==> src/rtl/binary_scan_ctrl.sv <==
// Column-scan scheduler for the binary-clock LED array: blanking, PWM
// brightness and a frame-synchronous double-buffered time load.
module binary_scan_ctrl #(
    parameter int DWELL_CYCLES = 1000,
    parameter int BLANK_CYCLES = 16,
    parameter int PWM_BITS     = 4
) (
    input  logic                clk,
    input  logic                rst_n,
    input  logic                time_valid,
    output logic                time_ready,
    input  logic [1:0]          h1,
    input  logic [3:0]          h0,
    input  logic [2:0]          m1,
    input  logic [3:0]          m0,
    input  logic [PWM_BITS-1:0] brightness,
    output logic [3:0]          row,
    output logic [3:0]          col,
    output logic                frame_start
);

    localparam int MAXC = (DWELL_CYCLES > BLANK_CYCLES) ? DWELL_CYCLES : BLANK_CYCLES;
    localparam int CW   = $clog2(MAXC) + 1;

    typedef enum logic {BLANK, DWELL} state_t;

    state_t              state_q, state_d;
    logic [1:0]          col_idx_q, col_idx_d;
    logic [CW-1:0]       cnt_q, cnt_d;
    logic [PWM_BITS-1:0] pwm_q, pwm_d;
    logic [PWM_BITS-1:0] bright_q, bright_d;
    logic [12:0]         disp_q, disp_d;
    logic [12:0]         pend_q, pend_d;
    logic                full_q, full_d;
    logic                run_q, run_d;
    logic                ready_q, ready_d;
    logic [3:0]          row_q, row_d;
    logic [3:0]          col_q, col_d;
    logic                fs_q, fs_d;
    logic [3:0]          digit;
    logic                pwm_on;

    always_comb begin
        state_d   = state_q;
        col_idx_d = col_idx_q;
        cnt_d     = cnt_q;
        run_d     = 1'b1;
        // The cycle after reset release replays the first blank of column 3.
        if (!run_q) begin
            state_d   = BLANK;
            col_idx_d = 2'd3;
            cnt_d     = '0;
        end else begin
            unique case (state_q)
                BLANK: begin
                    if (cnt_q == CW'(BLANK_CYCLES - 1)) begin
                        state_d = DWELL;
                        cnt_d   = '0;
                    end else begin
                        cnt_d = cnt_q + CW'(1);
                    end
                end
                DWELL: begin
                    if (cnt_q == CW'(DWELL_CYCLES - 1)) begin
                        state_d   = BLANK;
                        cnt_d     = '0;
                        col_idx_d = col_idx_q - 2'd1;
                    end else begin
                        cnt_d = cnt_q + CW'(1);
                    end
                end
                default: begin
                    state_d = BLANK;
                    cnt_d   = '0;
                end
            endcase
        end

        if (state_q == DWELL && state_d == DWELL) begin
            pwm_d = pwm_q + PWM_BITS'(1);
        end else begin
            pwm_d = '0;
        end

        fs_d = (state_d == BLANK) && (cnt_d == '0) && (col_idx_d == 2'd3);

        bright_d = bright_q;
        disp_d   = disp_q;
        pend_d   = pend_q;
        full_d   = full_q;
        // Swap needs full, capture needs empty, so they never collide.
        if (fs_d) begin
            bright_d = brightness;
            if (full_q) begin
                disp_d = pend_q;
                full_d = 1'b0;
            end
        end
        if (time_valid && ready_q) begin
            pend_d = {h1, h0, m1, m0};
            full_d = 1'b1;
        end
        ready_d = !full_d;

        unique case (col_idx_d)
            2'd3:    digit = {2'b00, disp_q[12:11]};
            2'd2:    digit = disp_q[10:7];
            2'd1:    digit = {1'b0, disp_q[6:4]};
            default: digit = disp_q[3:0];
        endcase

        pwm_on = (&bright_d) || (pwm_d < bright_d);

        row_d = '0;
        col_d = '0;
        if (state_d == DWELL) begin
            col_d = 4'b0001 << col_idx_d;
            if (pwm_on) begin
                row_d = digit;
            end
        end
    end

    always_ff @(posedge clk) begin
        if (!rst_n) begin
            state_q   <= BLANK;
            col_idx_q <= 2'd3;
            cnt_q     <= '0;
            pwm_q     <= '0;
            bright_q  <= '0;
            disp_q    <= '0;
            pend_q    <= '0;
            full_q    <= 1'b0;
            run_q     <= 1'b0;
            ready_q   <= 1'b0;
            row_q     <= '0;
            col_q     <= '0;
            fs_q      <= 1'b0;
        end else begin
            state_q   <= state_d;
            col_idx_q <= col_idx_d;
            cnt_q     <= cnt_d;
            pwm_q     <= pwm_d;
            bright_q  <= bright_d;
            disp_q    <= disp_d;
            pend_q    <= pend_d;
            full_q    <= full_d;
            run_q     <= run_d;
            ready_q   <= ready_d;
            row_q     <= row_d;
            col_q     <= col_d;
            fs_q      <= fs_d;
        end
    end

    assign time_ready  = ready_q;
    assign row         = row_q;
    assign col         = col_q;
    assign frame_start = fs_q;

endmodule
==> config.mk <==
export PLATFORM = ihp-sg13g2
export DESIGN_NAME = binary_scan_ctrl
export DESIGN_NICKNAME = d
export VERILOG_FILES = /design/src/rtl/binary_scan_ctrl.sv
export SDC_FILE = /design/constraint.sdc
export NUM_CORES = 1
export LEC_CHECK = 0
export ABC_AREA = 1
export BUFFER_PORTS_ARGS = -buffer_cell sg13g2_buf_2
export CAP_MARGIN = 15
export CELL_PAD_IN_SITES_DETAIL_PLACEMENT = 0
export CELL_PAD_IN_SITES_GLOBAL_PLACEMENT = 1
export CORE_AREA = 20 20 123 126
export CTS_CLUSTER_SIZE = 6
export DETAILED_ROUTE_END_ITERATION = 7
export DIE_AREA = 0 0 143 146
export PLACE_DENSITY = 0.87
export RECOVER_POWER = 25
export SYNTH_ARGS = -nofsm -noshare
export SYNTH_HDL_FRONTEND = slang
export SYNTH_SLANG_ARGS = --single-unit
export TNS_END_PERCENT = 30
==> constraint.sdc <==
create_clock -name clk -period 3.5 [get_ports clk]
set_input_delay 0.7 -clock clk [delete_from_list [all_inputs] [get_ports clk]]
set_output_delay 0.7 -clock clk [all_outputs]
set_load 0.03 [all_outputs]
# ---- Word level (Yosys, flattened, before mapping)
# Cells that the tools add are included.
# Widths: inputs -> output; s select.
dict set report totals {
  inputBits 20
  out_inout_bits 10
  elab_cells 53
  reg_bits 60
}
dict set report op_classes {
  add_sub_neg 3
  shift 1
  mux 17
  bitwise 2
  n_reduce_logical 11
  n_eq_ne 5
  n_lt_le_gt_ge 1
}
# operator n
set op_table {}
lappend op_table {{$mux 11} 3}
lappend op_table {{$pmux 11 s2} 1}
lappend op_table {{$pmux 4 s3} 1}
lappend op_table {{$add 11x1->11 const B} 1}
lappend op_table {{$eq 11x10->1 const B} 1}
lappend op_table {{$eq 11x4->1 const B} 1}
lappend op_table {{$logic_not 11->1} 1}
lappend op_table {{$mux 4} 2}
lappend op_table {{$mux 1} 6}
lappend op_table {{$mux 2} 3}
lappend op_table {{$add 4x1->4 const B} 1}
lappend op_table {{$eq 2x2->1 const B} 2}
lappend op_table {{$logic_and 1x1->1} 4}
lappend op_table {{$lt 4x4->1} 1}
lappend op_table {{$reduce_and 2->1} 2}
lappend op_table {{$reduce_and 4->1} 1}
lappend op_table {{$shl 1x2->4 const A} 1}
lappend op_table {{$reduce_and 3->1} 1}
lappend op_table {{$eq 2x1->1 const B} 1}
lappend op_table {{$not 1->1} 2}
lappend op_table {{$pmux 1 s2} 1}
lappend op_table {{$sub 2x1->2 const B} 1}
lappend op_table {{$logic_not 1->1} 1}
lappend op_table {{$logic_or 1x1->1} 1}

# ---- Longest topological paths before layout
dict set report logic_depth {
  word_depth 11
  mapped_depth 19
}

# ---- Worst setup path after synthesis
# OpenSTA, ideal clock, no wires.
dict set report synth_timing {
  path_type {reg-to-reg}
  start {register cnt_q[0]}
  end {register row_q[0] (netlist: row[0])}
  stages_incl_launch_ff 13
  t_required_ns 3.373
  setup_slack_ns 1.951
  setup_ns 0.127
  arrival_time_ns 1.421
  period_less_slack_ns 1.549
  n_path_buf 0
  cell_sequence {dfrbpq_1 > nand3_1 > nor2_2 > nand3_1 > nand2b_1 > xnor2_1 > nor2_1 > nor2_2 > nand2_2 > o21ai_1 > inv_1 > o21ai_1 > nor3_1}
}
dict set report synth_between {
  elab_chain_len 11
}
# item line
set synth_lines {}
lappend synth_lines {{start: declaration} 29} ;# logic [CW-1:0] cnt_q, cnt_d;
lappend synth_lines {{start signal: assignment} 142} ;# cnt_q <= cnt_d;
lappend synth_lines {{$add 11x1->11 (tied with other cells)} {60, 69}}
lappend synth_lines {{$mux 11 (tied with other cells)} 64} ;# if (cnt_q == CW'(DWELL_CYCLES - 1)) begin
lappend synth_lines {{$pmux 11 s2 or $pmux 1 s2 (tied branches)} 54} ;# unique case (state_q)
lappend synth_lines {{$mux 11 or $mux 1 (tied branches)} 49} ;# if (!run_q) begin
lappend synth_lines {{$logic_not 11->1 or $not 1->1 (tied branches)} 85} ;# fs_d = (state_d == BLANK) && (cnt_d == '0) && (col_idx_d == 2'd3);
lappend synth_lines {{$logic_and 1x1->1 (2 in a row)} 85}
lappend synth_lines {{$mux 4} 92} ;# if (fs_d) begin
lappend synth_lines {{$lt 4x4->1 or $reduce_and 4->1 (tied branches)} 112} ;# pwm_on = (&bright_d) || (pwm_d < bright_d);
lappend synth_lines {{$logic_or 1x1->1} 112}
lappend synth_lines {{$reduce_and 3->1 (no line)} --}
lappend synth_lines {{end signal: assignment} 150} ;# row_q <= row_d;
lappend synth_lines {{end: declaration} 37} ;# logic [3:0] row_q, row_d;
# Parallel ways exist; a longest one is shown, timed or not.
# A chain may end at the register's enable or synchronous reset.

# ---- Final worst setup path
dict set report layout_timing {
  start {register cnt_q[0]}
  end {register disp_q[10]}
}
dict set report layout_between {
  elab_chain_len 8
}
# item line
set layout_lines {}
lappend layout_lines {{$add 11x1->11 (tied with other cells)} {60, 69}}
lappend layout_lines {{$mux 11 (tied with other cells)} 64}
lappend layout_lines {{$pmux 11 s2 or $pmux 1 s2 (tied branches)} 54}
lappend layout_lines {{$mux 11 or $mux 1 (tied branches)} 49}
lappend layout_lines {{$logic_not 11->1 or $not 1->1 (tied branches)} 85}
lappend layout_lines {{$logic_and 1x1->1} 85}
lappend layout_lines {{$logic_and 1x1->1 (*)} 85}
lappend layout_lines {{$reduce_and 2->1 (no line) (*)} --}
lappend layout_lines {{end signal: assignment} 145} ;# disp_q <= disp_d;
lappend layout_lines {{end: declaration} 32} ;# logic [12:0] disp_q, disp_d;
# Every way passes the cells marked *; elsewhere a longest branch is shown, timed or not.

==> run_results.csv <==
group,metric,value,unit
global_routing,grt_overflow,0,
setup_path,cp_max_fo,8,
drt,num_vias,2248,
sta,hold_viol,0,
finish,regArea,2939,um2
drt,post_drt_wl_per_cell,18.36,um
synthesis,ys_seq_area_share,57.02,%
placed_design,io_buffers,29,
synthesis,ys_warn_count,1,
sta,clock_skew,4.333,ps
clock_tree,clk_latency,330,ps
setup_path,cp.arrival,2500,ps
placed_design,place_ws,1342,ps
drt,ant_nets,0,
sta,drv_fanout,1,
drt,drtIter0Drc,75,
clock_tree,cts_buffers,17,
floorplan,num_rows,27,
floorplan,ioPinCount,30,
placed_design,place_hpwl,6.491,mm
sta,layout_setup_ws,1203,ps
synthesis,synth_seq_cells,60,
sta,fin_crit,2297,ps
setup_path,r2r_start,"cnt_q[0]",
power,power.density,248.1,nW/um2
placed_design,gp_congestion,0.4914,
setup_path,r2r_end,"disp_q[10]",
sta,fin_tns_setup,0,ps
setup_path,cp-startpoint,"cnt_q[0]",
global_routing,grt_max_degree,17,
setup_path,worstSetupStartpointType,"register",
clock_tree,ctsResizeCount,0,
synthesis,synth_top_area_share,57.02,%
sta,fmax,435.3,MHz
clock_tree,postCtsSetupRepairBufs,0,
status,status,"finished with violations",
clock_tree,clkSinkCount,60,
drt,vias_per_cell,5.074,
sta,period_share,65.64,%
setup_path,r2r_cells,14,
setup_path,required,3700,ps
finish,multi_input_area,1843,um2
drt,routed_wirelength,8.134,mm
synthesis,ys_types,27,
synthesis,synth.avg_cell_area,15.53,um2
power,power_frac_comb,3.8,%
synthesis,synth_largest_area_cell,"dfrbpq_1",
floorplan,die-width,143,um
global_routing,grt_usage,5.845,%
setup_path,endpoint_kind,"register",
power,power_switching,0.2337,mW
drt,wl_metal2,4.824,mm
sta,relSlewSlack,88.47,%
sta,rsz0062_at_grt,"no",
finish,antennaDiodeCount,0,
clock_tree,clkTransAtPathRegs,30,ps
setup_path,crit_type,"register to register",
setup_path,r2r_setup_slack,1200,ps
clock_tree,cts_tree,"done",
synthesis,synthCells,332,
synthesis,synth_area_leaders,"dfrbpq_1 57%, nor2_1 5.8%, a21oi_1 5.5%",
power,leakage,291.6,nW
floorplan,dieArea,20880,um2
hold_path,hold_class,"register to register",
drt,metal4WireLength,105,um
finish,drive_gt1_share,13.09,%
power,switching_share,15.05,%
drt,dr.pass1.iters,6,
clock_tree,hold_buffers,0,
run,maxCapViolCount,0,
power,seqPwrFrac,61.7,%
synthesis,netlist_area,5155,um2
floorplan,core_region_area,10480,um2
setup_path,crit_end,"disp_q[10]",
sta,worstMarginPinSlew,289.0,ps
finish,nets,461,
power,ir_drop,1.769,mV
global_routing,grt_pass1_vias,2254,
floorplan,start_util,49.17,%
finish,nFillCells,577,
status,violations,"fanout limit",
sta,setup_viol,0,
power,total_power,1.553,mW
clock_tree,clock_path_buffers,2,
power,power.internal,1.319,mW
floorplan,tapCellCount,0,
global_routing,grt_first_pass_wirelength,13.38,mm
floorplan,dieHeight,146,um
drt,routed-wl-metal3,3.200,mm
finish,area_growth,21.44,%
power,p_clk_share,34.5,%
clock_tree,htreeDepth,4,
drt,route.detailed.drc,0,
clock_tree,cts_root_buffer,"buf_4",
sta,slew_violations,0,
global_routing,grt_antenna_before_repair,0,
power by group through the flow:
stage | clock [mW] | combinational (mW) | sequential, mW
after floorplan | 0 | 0.0388 | 0.967
after global placement | 0 | 0.0565 | 0.967
after detailed placement | 0 | 0.0577 | 0.967
after CTS | 0.551 | 0.0578 | 0.959
after global routing | 0.582 | 0.0674 | 0.959
final | 0.536 | 0.0585 | 0.959
cells in the mapped netlist, drive strengths merged:
cell type  count
dfrbpq        60
inv           51
nor2          45
nand2         42
a21oi         31
o21ai         31
nand3         17
nor3          13
buf           10
nand2b         8
nor2b          6
a22oi          4
nand4          3
a221oi         2
and2           2
xnor2          2
a21o           1
and3           1
nand3b         1
tiehi          1
xor2           1
registers in the layout, indices dropped and copies added (netlist names):
register,count
time_ready,1
frame_start,1
cnt_q,11
row,4
disp_q,13
pwm_q,4
col_idx_q,2
pend_q,13
full_q,1
col,4
run_q,1
bright_q,4
state_q,1
critical path, cell delays in order, from the launching register on:
cell,delay [ps]
dfrbpq_1,210
nand2_1,80
nor2b_1,240
nand4_1,240
nand2_1,160
inv_1,70
nand3_1,90
nand2_2,70
nor2_2,120
nand3_1,230
buf_1,190
buf_1,150
buf_1,160
o21ai_1,120
a21oi_1,60
worst min-delay path by stage:
stage                       startpoint         end  slack [ps]  depth (start not counted)
after floorplan           col_idx_q[1]      col[0]         260                          1
after global placement       pend_q[9]   pend_q[9]         280                          2
after detailed placement    pend_q[11]  pend_q[11]         280                          2
after CTS                   pend_q[11]  pend_q[11]         290                          2
after global routing        pend_q[11]  pend_q[11]         310                          2
final                       pend_q[12]  pend_q[12]         290                          2
cells by family (layout without fill, tap and decap cells):
| family | after synthesis | in the layout | synth area share (%) |
|---|---|---|---|
| simple gates | 138 | 138 | 22.56 |
| compound gates | 69 | 69 | 12.56 |
| buf+inv | 61 | 113 | 6.864 |
| flops | 60 | 60 | 57.02 |
| xor+xnor | 3 | 3 | 0.8448 |
| other cells | 1 | 60 | 0.1408 |
cells in the final DEF, fill, tap and decap left out:
cell type / netlist / final
a21o_1: 1 / 1
inv_2: 1 / 1
nor2b_1: 3 / 4
nand2b_2: 1 / 1
nor2b_2: 3 / 2
nor3_1: 13 / 13
nand3_1: 17 / 17
inv_1: 50 / 54
xor2_1: 1 / 1
o21ai_1: 31 / 31
xnor2_1: 2 / 2
dfrbpq_1: 60 / 60
a21oi_1: 31 / 31
and2_1: 2 / 2
and3_1: 1 / 1
a22oi_1: 4 / 4
nand4_1: 3 / 3
a221oi_1: 2 / 2
buf_2: 1 / 28
nand2_1: 35 / 37
nand3b_1: 1 / 1
nor2_1: 41 / 41
nand2b_1: 7 / 7
buf_8: 0 / 16
tiehi: 1 / 60
nand2_2: 7 / 5
nor2_2: 4 / 4
buf_1: 9 / 13
buf_4: 0 / 1
metrics by stage:
step,std cells,hold WS [ps],area (um2),util [%]
after CTS,443,289.3,6272,59.83
after detailed placement,422,280.1,5859,55.88
after floorplan,391,263.9,5583,-
after global routing,443,308.2,6260,59.71
after global placement,422,277.6,5859,55.88
final,443,287.5,6260,59.71
metal layers:
| metal | vias up | track usage, % | part of all wire (%) |
|---|---|---|---|
| Metal4 | 2 | 0 | 1.3 |
| Metal3 | 27 | 8.575 | 39 |
| Metal1 | 1278 | - | - |
| Metal2 | 941 | 15.52 | 59 |
| Metal5 | - | 0 | 0.037 |
area by class of cell:
cell class                 instances  share of cell area (%)
multi-input combinational        210                   29.45
clock inverter                     4                  0.3478
clock buffer                      17                   6.261
inverter                          51                   4.464
tie                               60                   6.957
sequential                        60                   46.96
timing repair buffer              41                   5.565
Note: power is estimated with default switching activity, not from simulation.
